==> src/rtl/grid_glyph_sequencer.sv <==
// grid_glyph_sequencer
//   Scan-time controller for the 9x9 Sudoku grid (40x40 px cells). Tracks
//   the beam's cell and in-cell position with counters, fetches the cell's
//   digit from board RAM, drives font_provider, and merges the returned
//   colour code with the blinking cursor border and the background. de and
//   the syncs travel alongside so that timing and colour leave aligned.
//
// Ports
//   clk, rst_n               pixel clock, asynchronous active-low reset
//   pixel_x, pixel_y         beam position from the timing generator
//   de_in, hsync_in, vsync_in  active video and active-low syncs
//   cursor_row, cursor_col   cursor cell, captured once per frame
//   board_addr, board_data   board RAM read port (row*9+col; {user, digit})
//   font_digit, font_pos     request to font_provider
//   font_color               font_provider colour code
//   color_out                final colour code
//   de_out, hsync_out, vsync_out  timing delayed to match color_out

package screen;
  typedef struct packed {
    logic [5:0] line;
    logic [5:0] pixel;
  } position;
endpackage

module grid_glyph_sequencer #(
  parameter logic [9:0] GRID_X       = 10'd140,
  parameter logic [9:0] GRID_Y       = 10'd60,
  parameter int         BOARD_LAT    = 1,
  parameter int         FONT_LAT     = 2,
  parameter int         BLINK_FRAMES = 30,
  parameter logic [2:0] BG_CODE      = 3'b000,
  parameter logic [2:0] CURSOR_CODE  = 3'b100,
  parameter logic [2:0] USER_CODE    = 3'b010
) (
  input  logic           clk,
  input  logic           rst_n,
  input  logic [9:0]     pixel_x,
  input  logic [9:0]     pixel_y,
  input  logic           de_in,
  input  logic           hsync_in,
  input  logic           vsync_in,
  input  logic [3:0]     cursor_row,
  input  logic [3:0]     cursor_col,
  output logic [6:0]     board_addr,
  input  logic [4:0]     board_data,
  output logic [3:0]     font_digit,
  output screen::position font_pos,
  input  logic [2:0]     font_color,
  output logic [2:0]     color_out,
  output logic           de_out,
  output logic           hsync_out,
  output logic           vsync_out
);

  localparam int S_DATA = 1 + BOARD_LAT;
  localparam int S_FONT = S_DATA + FONT_LAT;
  localparam int FCW    = (BLINK_FRAMES > 1) ? $clog2(BLINK_FRAMES) : 1;

  typedef struct packed {
    logic       in_grid;
    logic       hit;
    logic       user;
    logic       de;
    logic       hs;
    logic       vs;
    logic [5:0] px;
    logic [5:0] ln;
  } side_t;

  localparam side_t SIDE_IDLE = '{in_grid: 1'b0, hit: 1'b0, user: 1'b0,
                                  de: 1'b0, hs: 1'b1, vs: 1'b1,
                                  px: 6'd0, ln: 6'd0};

  logic [5:0]      px_q, px_d, ln_q, ln_d;
  logic [3:0]      col_q, col_d, row_q, row_d;
  logic            in_grid_d, hit_d;
  logic            vs_prev_q, vs_prev_d, vs_fall;
  logic [3:0]      cur_row_q, cur_row_d, cur_col_q, cur_col_d;
  logic [FCW-1:0]  frame_q, frame_d;
  logic            blink_q, blink_d;
  side_t           pipe_q [0:S_FONT];
  side_t           pipe_d [0:S_FONT];
  logic [6:0]      board_addr_q, board_addr_d;
  logic [3:0]      font_digit_q, font_digit_d;
  screen::position font_pos_q, font_pos_d;
  logic [2:0]      font_color_q, font_color_d;
  logic [2:0]      color_out_q, color_out_d;
  logic            de_out_q, de_out_d, hsync_out_q, hsync_out_d;
  logic            vsync_out_q, vsync_out_d;

  function automatic logic on_border(input logic [5:0] v);
    return (v < 6'd2) || (v > 6'd37);
  endfunction

  // Stage 0: beam position counters, in-grid and cursor-hit decode.
  // Horizontal counters restart at every GRID_X crossing; vertical counters
  // only advance there, so each line moves them exactly once.
  always_comb begin
    px_d  = px_q;
    col_d = col_q;
    ln_d  = ln_q;
    row_d = row_q;
    if (pixel_x == GRID_X) begin
      px_d  = 6'd0;
      col_d = 4'd0;
      if (pixel_y == GRID_Y) begin
        ln_d  = 6'd0;
        row_d = 4'd0;
      end else if (row_q < 4'd9) begin
        if (ln_q == 6'd39) begin
          ln_d  = 6'd0;
          row_d = row_q + 4'd1;
        end else begin
          ln_d = ln_q + 6'd1;
        end
      end
    end else if (col_q < 4'd9) begin
      if (px_q == 6'd39) begin
        px_d  = 6'd0;
        col_d = col_q + 4'd1;
      end else begin
        px_d = px_q + 6'd1;
      end
    end
    in_grid_d = de_in && (col_d < 4'd9) && (row_d < 4'd9) && (pixel_x >= GRID_X);
    // Rows/cols in the grid never exceed 8, so an out-of-range cursor never matches.
    hit_d = in_grid_d && blink_q && (row_d == cur_row_q) && (col_d == cur_col_q) &&
            (on_border(px_d) || on_border(ln_d));
  end

  // Frame-rate state: cursor latch and blink advance on vsync falling edges.
  always_comb begin
    vs_prev_d = vsync_in;
    vs_fall   = vs_prev_q && !vsync_in;
    cur_row_d = cur_row_q;
    cur_col_d = cur_col_q;
    frame_d   = frame_q;
    blink_d   = blink_q;
    if (vs_fall) begin
      cur_row_d = cursor_row;
      cur_col_d = cursor_col;
      if (frame_q == FCW'(BLINK_FRAMES - 1)) begin
        frame_d = '0;
        blink_d = !blink_q;
      end else begin
        frame_d = frame_q + 1'b1;
      end
    end
  end

  // Sideband shift pipeline; the user flag joins when board data arrives.
  always_comb begin
    pipe_d[0] = '{in_grid: in_grid_d, hit: hit_d, user: 1'b0, de: de_in,
                  hs: hsync_in, vs: vsync_in, px: px_d, ln: ln_d};
    for (int i = 1; i <= S_FONT; i++) begin
      pipe_d[i] = pipe_q[i-1];
      if (i == S_DATA) pipe_d[i].user = pipe_q[i-1].in_grid & board_data[4];
    end
  end

  // Stage 1: board address from the registered cell indices.
  // Stage 1+BOARD_LAT: board data in, font request out.
  // Stage 1+BOARD_LAT+FONT_LAT: font colour captured.
  always_comb begin
    board_addr_d = pipe_q[0].in_grid ? (7'(row_q) * 7'd9 + 7'(col_q)) : board_addr_q;
    font_digit_d = pipe_q[S_DATA-1].in_grid ? board_data[3:0] : 4'd0;
    font_pos_d   = '0;
    if (pipe_q[S_DATA-1].in_grid) begin
      font_pos_d.line  = pipe_q[S_DATA-1].ln;
      font_pos_d.pixel = pipe_q[S_DATA-1].px;
    end
    font_color_d = font_color;
  end

  // Output stage: colour merge by priority, aligned timing.
  always_comb begin
    if (!pipe_q[S_FONT].de || !pipe_q[S_FONT].in_grid) color_out_d = BG_CODE;
    else if (pipe_q[S_FONT].hit)                         color_out_d = CURSOR_CODE;
    else if (pipe_q[S_FONT].user && font_color_q == 3'b001) color_out_d = USER_CODE;
    else                                                 color_out_d = font_color_q;
    de_out_d    = pipe_q[S_FONT].de;
    hsync_out_d = pipe_q[S_FONT].hs;
    vsync_out_d = pipe_q[S_FONT].vs;
  end

  always_ff @(posedge clk or negedge rst_n) begin
    if (!rst_n) begin
      px_q         <= 6'd0;
      ln_q         <= 6'd0;
      col_q        <= 4'd9;
      row_q        <= 4'd9;
      vs_prev_q    <= 1'b1;
      cur_row_q    <= 4'd0;
      cur_col_q    <= 4'd0;
      frame_q      <= '0;
      blink_q      <= 1'b1;
      for (int i = 0; i <= S_FONT; i++) pipe_q[i] <= SIDE_IDLE;
      board_addr_q <= 7'd0;
      font_digit_q <= 4'd0;
      font_pos_q   <= '0;
      font_color_q <= 3'd0;
      color_out_q  <= BG_CODE;
      de_out_q     <= 1'b0;
      hsync_out_q  <= 1'b1;
      vsync_out_q  <= 1'b1;
    end else begin
      px_q         <= px_d;
      ln_q         <= ln_d;
      col_q        <= col_d;
      row_q        <= row_d;
      vs_prev_q    <= vs_prev_d;
      cur_row_q    <= cur_row_d;
      cur_col_q    <= cur_col_d;
      frame_q      <= frame_d;
      blink_q      <= blink_d;
      for (int i = 0; i <= S_FONT; i++) pipe_q[i] <= pipe_d[i];
      board_addr_q <= board_addr_d;
      font_digit_q <= font_digit_d;
      font_pos_q   <= font_pos_d;
      font_color_q <= font_color_d;
      color_out_q  <= color_out_d;
      de_out_q     <= de_out_d;
      hsync_out_q  <= hsync_out_d;
      vsync_out_q  <= vsync_out_d;
    end
  end

  assign board_addr = board_addr_q;
  assign font_digit = font_digit_q;
  assign font_pos   = font_pos_q;
  assign color_out  = color_out_q;
  assign de_out     = de_out_q;
  assign hsync_out  = hsync_out_q;
  assign vsync_out  = vsync_out_q;

endmodule

==> config.mk <==
export PLATFORM = asap7
export DESIGN_NAME = grid_glyph_sequencer
export DESIGN_NICKNAME = d
export VERILOG_FILES = /design/src/rtl/grid_glyph_sequencer.sv
export SDC_FILE = /design/constraint.sdc
export NUM_CORES = 1
export LEC_CHECK = 0
export ABC_CLOCK_PERIOD_IN_PS = 1540
export BUFFER_PORTS_ARGS = -buffer_cell BUFx2_ASAP7_75t_R
export CAP_MARGIN = 0
export CORE_MARGIN = 2
export CORE_UTILIZATION = 40
export CORNER = WC
export CTS_BUF_LIST = BUFx16f_ASAP7_75t_R
export DETAILED_ROUTE_END_ITERATION = 12
export PLACE_DENSITY = 0.6
export SYNTH_ARGS = -nofsm -noshare
export SYNTH_HDL_FRONTEND = slang
export SYNTH_SLANG_ARGS = --single-unit
export TNS_END_PERCENT = 1
==> constraint.sdc <==
# times in ps, capacitances in fF
create_clock -name clk -period 1540 [get_ports clk]
set_input_delay 77 -clock clk [delete_from_list [all_inputs] [get_ports clk]]
set_output_delay 77 -clock clk [all_outputs]
set_load 1 [all_outputs]
# == After elaboration in Yosys (flattened, before gate mapping) ==
# Cells that the tools add are included.
# totals
reg_bits,106
input_bits,41
elab_cells,110
out_inout_bits,29
# op_classes
reduce_logical,18
n_mux,20
n_eq_ne,8
multipliers,1
add_sub_neg,6
bitwise_logic,1
n_lt_le_gt_ge,9
# ops
op,count
$mux W6,7
$mux W4,8
$lt A4 B4 Y1 const B,4
$add A6 B1 Y6 const B,2
$eq A6 B6 Y1 const B,2
$gt A6 B6 Y1 const B,2
$lt A6 B2 Y1 const B,2
$mux W12,1
$eq A10 B6 Y1 const B,1
$eq A10 B8 Y1 const B,1
$ge A10 B8 Y1 const B,1
$logic_and A1 B1 Y1,9
$mux W3,3
$add A4 B1 Y4 const B,2
$eq A4 B4 Y1,2
$add A7 B4 Y7,1
$mul A4 B4 Y7 const B,1
$add A5 B1 Y5 const B,1
$eq A5 B5 Y1 const B,1
$mux W5,1
$logic_not A1 Y1,4
$logic_or A1 B1 Y1,4
$eq A3 B1 Y1 const B,1
$reduce_and A2 Y1,1
$and A1 B1 Y1,1

# == Logic depth before layout (Yosys ltp) ==
# Gate-level depths: netlist of the first run.
# logic_depth
ltp_word,12
mapped_depth,12
depth_no_buf,11

# == Worst setup path after synthesis of the first run ==
# Ideal clock, no wire load.
# synth_timing
kind,register to register
from,register col_q[1]
to,register board_addr_q[6] (netlist: board_addr[6])
t_required_ps,1527.6
slack_ps,973.9
setup_time_ps,12.4
n_path_buf,1
arrival_ps,553.8
period_less_slack_ps,566.1
path_stages_with_launch,12
cell_sequence,DFFASRHQNx1 -> BUFx2 -> XNOR2x2 -> OR3x1 -> INVx1 -> FAx1 -> FAx1 -> AO221x1 -> NAND2x1 -> MAJx2 -> OA211x2 -> AO21x1
# synth_between
elab_chain_cells,1
# synth_rtl
element,line,rtl
start: declaration,76,"logic [3:0] col_q, col_d, row_q, row_d;"
start signal: assignment,210,col_q <= col_d;
$add A7 B4 Y7,166,board_addr_d = pipe_q[0].in_grid ? (7'(row_q) * 7'd9 + 7'(col_q)) : board_addr_q;
end signal: assignment,218,board_addr_q <= board_addr_d;
end: declaration,84,"logic [6:0] board_addr_q, board_addr_d;"
# Every way passes these cells.
# A chain may end at the register's enable or synchronous reset.

# == Final worst setup path of the first run ==
# layout_timing
from,register row_q[1]
to,register board_addr_q[6] (netlist: board_addr[6])
# layout_between
elab_chain_cells,2
# layout_rtl
element,line,rtl
start: declaration,76,
start signal: assignment,211,row_q <= row_d;
$mul A4 B4 Y7,166,
$add A7 B4 Y7,166,
# Every way passes these cells.

==> results.cfg, run 1 <==
[routing]
totalWireLength_um = 1122
post-route-drc-count = 0
dr_wl_m4_um = 111
wl_m2_um = 438
drt_pass1_iterations = 2
wl_per_cell_um = 1.631
route.m3.wl_um = 531
drt-initial-drc-count = 110
vias = 3903
avgViaCountPerCell = 5.673
ant_nets = 0

[yosys]
syn_area_per_cell_um2 = 0.1624
yosysWarnings = 1
syn-cell-area_um2 = 68.37
seq_area_frac_synth_pct = 58.78
ys_ff_latch = 106
yosysUniqueCellTypes = 36
syn_inst = 421

[power_and_ir_drop]
power.leakage_nw = 791.9
ir_drop_mv = 0.7504
power_density_mw_per_mm2 = 1768

[sta]
tns_ps = 0
finalCritPeriodShare_pct = 40.95
slew_headroom_pct = 28.42
finalSetupViolCount = 0
tightestPinTransition_ps = 229.1
grt_setup_unrepaired = false
slew_violations = 0
timing.fmax_mhz = 1586
fin_worst_skew_ps = 4.776
holdWs_ps = 12.49
period_minus_slack_ps = 630.7
hold_violations = 0

[cells_and_area]
syn_to_final_growth_pct = 21.24
drive_above_1_share_pct = 25.25
nFillCells = 875
fin_nets = 633
fin_util_pct = 50.19
final-instance-count-excl-fill = 688
n_antenna_cell = 0
fin_area_um2 = 82.89

[floorplanning]
start_util_pct = 41.40
ioPinCount = 70
num_rows = 47
die_w_um = 17.07
die_h_um = 17.07
core_area_um2 = 165.1
die_area_um2 = 291.5

[worst_setup_path]
path_cells = XNOR2x2 > OR3x1 > INVx1 > FAx1 > FAx1 > AO221x1 > NAND2x1 > MAJx2 > OA211x2 > AO21x1
crit_slowest_cell = DFFASRHQNx1
r2r-end = board_addr[6]
rrSetupSlack_ps = 909
path_common_cell = FAx1
critPathKind = register to register
max_stage_delay_ps = 147
rr_worst_depth = 10
start_kind = register
worstSetupEndpointType = register
cp_data_arrival_time_ps = 687
path_max_fanout = 10
crit_required_ps = 1596
r2r_start = row_q[1]

[global_routing]
grt-ovfl-total = 0
track_usage_pct = 4.904
grt_util_m3_pct = 9.389
grt_pass1_wl_um = 1822
grt_most_used_layer = M2
first_global_vias = 3719
use_m2_pct = 10.70
grt_use_m4_pct = 2.532
grt_max_degree = 61

[cts]
tritoncts = built
cts_setup_buffers = 0
cts_max_level = 3
cts.sinks = 106
clk_latency_ps = 67
cts_root_buf = BUFx16f
clk_path_buf_depth = 2
path_clk_slew_ps = 18
hold_buffers = 0
cts_resized = 0
cts_buffers = 9

[outcome]
status = complete, no violations

[hold_path]
hold_depth = 1
hold_path_end = pipe_d[67]
hold_start = hsync_in
hold_class = input pin to register

[placement]
place_hpwl_um = 857.6
dpl_cell_area_um2 = 79.52
dp.cells = 672
gp_congestion = 0.5652
port_buffers = 69

[job]
drv_cap = 0
## cell usage after synthesis
cell type,count,area [um^2]
BUFx2,16,1.166
XNOR2x1,1,0.1750
AO22x1,1,0.1312
AO31x2,2,0.4666
AO221x1,3,0.4374
INVx1,92,4.024
BUFx3,2,0.1750
OR2x2,6,0.5249
AND5x1,3,0.3499
AND3x1,11,0.9623
OA211x2,3,0.3499
NOR2x1,27,2.362
AND5x2,1,0.2916
AND4x1,9,0.9185
NAND3x1,1,0.1604
MAJx2,1,0.1312
OR5x1,1,0.1166
NOR3x1,5,0.8019
XNOR2x2,16,2.566
XOR2x1,1,0.1750
TIEHIx1,1,0.04374
AOI211x1,1,0.1750
AND2x4,1,0.1458
NAND2x1,10,0.8748
FAx1,3,0.6124
DFFASRHQNx1,106,40.18
OAI21x1,8,0.9331
AOI21x1,3,0.3499
AOI221x1,1,0.2041
OR3x1,15,1.312
AND2x2,19,1.662
OR4x1,7,0.7144
AO21x1,24,2.100
OAI22x1,2,0.2916
OA21x2,7,0.7144
XOR2x2,11,1.764
## registers in the layout, indices dropped and copies added (netlist names), 5 cells and up
signal	count
font_pos	12
pipe_d	46
frame_q	5
board_addr	7
## worst max-delay path by stage
stage                         from            end  slack [ps]
after global placement    row_q[1]  board_addr[6]         925
after global routing      row_q[1]  board_addr[6]         883
after floorplan           col_q[1]  board_addr[6]         974
final                     row_q[1]  board_addr[6]         909
after detailed placement  row_q[1]  board_addr[6]         911
after CTS                 row_q[1]  board_addr[6]         907
## cell type report
class | instances | area (um^2) | share of cell area (%)
multi-input combinational | 204 | 22.77 | 27.48
tie | 106 | 4.636 | 5.594
clock inverter | 7 | 0.4811 | 0.5805
clock buffer | 9 | 2.887 | 3.483
sequential | 106 | 40.18 | 48.48
inverter | 92 | 4.024 | 4.855
tap | 94 | 2.741 | 3.307
timing repair buffer | 70 | 5.161 | 6.227
## logic make-up after synthesis
logic type | Yosys count | synth area share [%]
fa+ha+maj | 4 | 1.088
simple gates | 116 | 16.38
compound gates | 55 | 9.000
xor+xnor | 29 | 6.846
buf+inv | 110 | 7.848
flops | 106 | 58.78
other cells | 1 | 0.06398
## critical path, delay by kind of cell (launching register included)
family,cells,cell delay [ps]
AOI/OAI and AO/OA,3,147
xor gates and xnor gates,1,79
adders and majority gates,3,146
buffers and inverters,1,27
DFF,1,147
and+or+nand+nor,2,73
## cells in the final DEF, fill, tap and decap left out, types with 3 or more instances in the layout
| cell type | instances |
|---|---|
| NOR3x1 | 5 |
| XOR2x2 | 11 |
| NAND2x1 | 10 |
| TIEHIx1 | 106 |
| AND5x1 | 3 |
| AND3x1 | 11 |
| BUFx16f | 9 |
| AND2x2 | 19 |
| INVx1 | 95 |
| OR2x2 | 6 |
| OR4x1 | 7 |
| AO221x1 | 3 |
| OR3x1 | 15 |
| AOI21x1 | 3 |
| OA21x2 | 7 |
| FAx1 | 3 |
| NOR2x1 | 27 |
| OA211x2 | 3 |
| BUFx2 | 68 |
| AO21x1 | 24 |
| DFFASRHQNx1 | 106 |
| AND4x1 | 9 |
| OAI21x1 | 8 |
| XNOR2x2 | 16 |
## report_power, final
part / switching (W) / internal [W] / total, W / leakage (nW)
Combinational: 0.0000128 / 0.0000147 / 0.0000280 / 485
Sequential: 0.00000677 / 0.0000555 / 0.0000625 / 236
Clock: 0.0000234 / 0.0000327 / 0.0000561 / 70.4
## metrics by stage
step / worst slack, ps / total power [W]
finish: 909.3 / 0.0001466
global route: 882.7 / 0.0001520
CTS: 907.0 / 0.0001480
detailed placement: 911.3 / 0.00009127
global placement: 925.2 / 0.00009094
floorplan: 973.9 / 0.00008749
## layer usage
layer / vias up / share of wire (%)
M1: 1529 / -
M2: 2153 / 39
M3: 178 / 47
M4: 43 / 9.9
M5: 0 / 3.7
M6: 0 / 0
M7: - / 0
(Power assumes the default switching activity.)
==> inputs of run 2 (changes only) <==
Settings changed: ABC_CLOCK_PERIOD_IN_PS 1540 to 530, PLACE_DENSITY 0.6 to 0.62.
Clock period 1540 ps to 530 ps, I/O delays scaled along.
==> results.cfg, run 2 (synthesized netlist as in run 1, its figures left out) <==
[cts]
clk_latency_ps = 67
path_clk_slew_ps = 18
clk_path_buf_depth = 2
cts_root_buf = BUFx16f
cts_buffers = 9
tritoncts = built
cts_max_level = 3
cts.sinks = 106

[sta]
timing.fmax_mhz = 1856
timing.final.ws_setup_ps = -8.663
fin_worst_skew_ps = 5.281
period_minus_slack_ps = 538.7
grt_setup_unrepaired = true
finalSetupViolCount = 1
tightestPinTransition_ps = 241.2
slew_headroom_pct = 24.62
tns_ps = -8.663
slew_violations = 0
hold_violations = 13
holdWs_ps = -2.704
finalCritPeriodShare_pct = 101.6

[cells_and_area]
largest_register_ffs = 46
drive_above_1_share_pct = 33.53
fin_nets = 701
final_common_cell = BUFx2
n_antenna_cell = 0
fin_util_pct = 53.37
layout_common_cells = BUFx2 (133), DFFASRHQNx1 (106), TIEHIx1 (106)
syn_to_final_growth_pct = 28.92
nFillCells = 813
fin_area_um2 = 88.14

[routing]
wl_per_cell_um = 1.599
ant_nets = 0
route.m3.wl_um = 578
vias = 4274
dr_wl_m4_um = 108
post-route-drc-count = 0
wl_m2_um = 475
drt-initial-drc-count = 53
drt_pass1_iterations = 4
avgViaCountPerCell = 5.653
totalWireLength_um = 1209

[power_and_ir_drop]
power.leakage_nw = 903.2
power_density_mw_per_mm2 = 4968
power.total_w = 0.0004378
ir_drop_mv = 1.875

[outcome]
violations = hold timing, setup timing
status = complete, but fails checks

[worst_setup_path]
path_max_fanout = 4
max_stage_delay_ps = 92
critPathKind = register to register
crit_required_ps = 564
worstSetupEndpointType = register
crit_slowest_cell = DFFASRHQNx1
crit_family = simple AND/OR/NAND/NOR gates
start_kind = register
path_cells = OR3x1 > OR4x1 > OR4x1 > OAI21x1 > AND3x2 > XOR2x1 > AND4x1 > AND5x2
path_common_cell = OR4x1
cp_data_arrival_time_ps = 573
critPathBufInv = 0

[floorplanning]
num_rows = 47
start_util_pct = 41.40
die_area_um2 = 291.5
die_h_um = 17.07
ioPinCount = 70
core_area_um2 = 165.1
die_w_um = 17.07

[placement]
place_hpwl_um = 947.5
gp_congestion = 0.6007
port_buffers = 69
dpl_cell_area_um2 = 82.49

[global_routing]
grt-ovfl-total = 0
first_global_vias = 4081
track_usage_pct = 5.273
grt_pass1_wl_um = 1971
grt_max_degree = 71

[hold_path]
hold_class = input pin to async pin

[job]
drv_cap = 0
-- run 2: cell types whose count changed in the layout (fill, tap and decap cells not counted), moves of 2 or more --
cell and delta:
BUFx2 +65, BUFx3 +2, INVx1 -2, INVx5 +2
-- run 2: through the flow --
stage	hold slack, ps	cells	setup slack [ps]
after floorplan	-16.34	526	-22.37
after global placement	33.35	712	0.9902
after detailed placement	33.63	712	-7.479
after CTS	4.059	754	-9.498
after global routing	2.468	756	-20.82
final	-2.704	756	-8.663
-- run 2: area by class of cell --
class,count,area [um^2],share of cell area (%)
tap,94,2.741,3.110
clock buffer,9,2.887,3.275
multi-input combinational,204,22.86,25.94
timing repair buffer,138,10.22,11.60
tie,106,4.636,5.261
inverter,92,4.039,4.582
sequential,106,40.18,45.59
clock inverter,7,0.5686,0.6452
-- run 2: what timing repair did --
action	CTS	global route
endpoints found under the setup margin	3	3
pin swaps	8	2
gates resized for setup	4	0
setup buffers	1	2
hold endpoints to repair	19	0
hold buffers	25	0
-- run 2: power breakdown --
group / leakage [nW] / switching, W / total [W] / internal (W)
Combinational: 594 / 0.0000442 / 0.0000938 / 0.0000490
Clock: 72.5 / 0.0000706 / 0.000167 / 0.0000961
Sequential: 236 / 0.0000159 / 0.000177 / 0.000161
Total: 903 / 0.000131 / 0.000438 / 0.000306
-- run 2: worst paths after layout --
| check | end | slack (ps) | cells past startpoint | start |
|---|---|---|---|---|
| min in group clk | pipe_d[67] | 14 | 3 | hsync_in |
| worst max-delay path | pipe_d[70] | -9 | 8 | pipe_d[54] |
| max in group asynchronous | pipe_q[16] | 356 | 2 | rst_n |
| worst min-delay path | font_pos[10] | -3 | 1 | rst_n |
| worst max register to register | pipe_d[70] | -9 | 8 | pipe_d[54] |
| worst min register to register | pipe_q[15] | 65 | 1 | pipe_d[15] |
-- run 2: worst reg2reg max path, stage by stage, from the launching register on --
cell,delay [ps]
DFFASRHQNx1,92
OR3x1,48
OR4x1,63
OR4x1,78
OAI21x1,26
AND3x2,52
XOR2x1,34
AND4x1,52
AND5x2,61
-- run 2: metal layers --
metal / up-vias / GRT usage [%] / part of all wire [%]
M7: - / 0 / 0
M6: 0 / 0 / 0
M5: 0 / 2.134 / 3.8
M4: 43 / 1.715 / 8.9
M3: 203 / 10.34 / 48
M2: 2364 / 11.66 / 39
M1: 1664 / - / -
==> inputs of run 3 (changes only) <==
Settings changed: CORE_UTILIZATION 40 to 45, PLACE_DENSITY 0.62 to 0.68.
==> results.cfg, run 3 (synthesized netlist as in run 1, its figures left out) <==
[routing]
ant_nets = 0
avgViaCountPerCell = 5.750
drt-initial-drc-count = 89
wl_per_cell_um = 1.585
totalWireLength_um = 1184
post-route-drc-count = 0
wl_m2_um = 402
route.m3.wl_um = 634
drt_pass1_iterations = 4
vias = 4295
dr_wl_m4_um = 86

[sta]
finalSetupViolCount = 3
fin_worst_skew_ps = 5.251
timing.fmax_mhz = 1838
timing.final.ws_setup_ps = -13.97
holdWs_ps = -6.325
slew_headroom_pct = 17.62
slew_violations = 0
tns_ps = -27.05
finalCritPeriodShare_pct = 102.6
period_minus_slack_ps = 544.0
tightestPinTransition_ps = 263.6
grt_setup_unrepaired = true
hold_violations = 7

[placement]
gp_congestion = 0.5893
port_buffers = 69
dp.cells = 705
place_hpwl_um = 924.5

[power_and_ir_drop]
ir_drop_mv = 1.909
power.leakage_nw = 896.6
power.total_w = 0.0004376
power_density_mw_per_mm2 = 4979
pwr-share-clk_pct = 38.0
internal_power_w = 0.0003056
power_frac_comb_pct = 21.4
power_switching_w = 0.0001311
seqPwrFrac_pct = 40.5
swShare_pct = 29.96

[cts]
cts_root_buf = BUFx16f
clk_path_buf_depth = 2
clk_latency_ps = 68
cts.sinks = 106
path_clk_slew_ps = 20
cts_buffers = 9
cts_max_level = 3
tritoncts = built

[global_routing]
first_global_vias = 4161
grt_max_degree = 74
track_usage_pct = 5.636
grt_pass1_wl_um = 1951
grt-ovfl-total = 0

[floorplanning]
die_w_um = 16.33
core_area_um2 = 148.9
ioPinCount = 70
num_rows = 45
die_area_um2 = 266.5
start_util_pct = 45.90
die_h_um = 16.33

[cells_and_area]
layout_common_cells = BUFx2 (125), DFFASRHQNx1 (106), TIEHIx1 (106)
syn_to_final_growth_pct = 28.56
n_antenna_cell = 0
final_common_cell = BUFx2
fin_nets = 696
final-instance-count-excl-fill = 747
nFillCells = 772
drive_above_1_share_pct = 32.88
fin_util_pct = 59.01
largest_register_ffs = 46

[worst_setup_path]
critPathKind = register to register
rrSetupSlack_ps = -14
max_stage_delay_ps = 94
crit_slowest_cell = DFFASRHQNx1
cp_data_arrival_time_ps = 578
start_kind = register
path_cells = OR3x1 > OR4x1 > OR4x1 > OR2x2 > XOR2x2 > AND2x4 > XOR2x2 > AND5x2
worstSetupEndpointType = register
crit_required_ps = 564
path_max_fanout = 4

[job]
drv_cap = 0

[outcome]
violations = hold timing, setup timing
status = complete, but fails checks

[hold_path]
hold_class = input pin to async pin
==> run 3: worst paths after layout <==
kind,start,end,cells after the start
max in group asynchronous,rst_n,row_q[1],2
worst max-delay path,pipe_d[55],pipe_d[70],8
worst max register to register,pipe_d[55],pipe_d[70],8
worst min register to register,hsync_out_d,hsync_out,1
worst min-delay path,rst_n,font_pos[5],1
min in group clk,hsync_in,pipe_d[67],3
==> run 3: metal layers <==
| layer | vias up | share of wire, % | global-route usage (%) |
|---|---|---|---|
| M7 | - | 0 | 0 |
| M2 | 2383 | 34 | 10.95 |
| M4 | 52 | 7.3 | 1.953 |
| M6 | 0 | 0 | 0 |
| M1 | 1656 | - | - |
| M3 | 204 | 54 | 12.42 |
| M5 | 0 | 5.2 | 2.016 |
==> run 3: stage by stage <==
step / area [um^2] / worst slack [ps]
2_1_floorplan: 73.05 / -22.37
3_3_place_gp: 82.22 / -8.991
3_5_place_dp: 82.22 / -22.57
4_1_cts: 87.83 / -7.749
5_1_grt: 87.89 / -23.27
6_report: 87.89 / -13.97
==> run 3: power groups by stage <==
stage                     clock network (W)  registers (W)  logic (W)
final                              0.000167       0.000177  0.0000938
after global routing               0.000174       0.000179  0.0000985
after CTS                          0.000169       0.000177  0.0000936
after floorplan                           0       0.000177  0.0000766
after global placement                    0       0.000179  0.0000891
after detailed placement                  0       0.000180  0.0000907
==> run 3: critical path: cells and delay by family (launching register included) <==
kind	cells	cell delay (ps)
and+or+nand+nor	6	323
DFF	1	94
xor gates and xnor gates	2	93
==> run 3: layout make-up <==
cell class | instances | area, um^2 | area share [%]
Multi-Input combinational cell | 204 | 22.85 | 26.00
Clock buffer | 9 | 2.887 | 3.285
Inverter | 92 | 4.039 | 4.595
Tie cell | 106 | 4.636 | 5.275
Tap cell | 90 | 2.624 | 2.986
Timing Repair Buffer | 133 | 9.900 | 11.26
Sequential cell | 106 | 40.18 | 45.72
Clock inverter | 7 | 0.7727 | 0.8792
==> run 3: what timing repair did <==
| action | in CTS | in global routing |
|---|---|---|
| endpoints found under the setup margin | 4 | 4 |
| endpoints found under the hold margin | 19 | 0 |
| hold buffers | 25 | 0 |
| pin swaps | 4 | 1 |
| setup buffers | 1 | 0 |
| gates resized for setup | 1 | 4 |
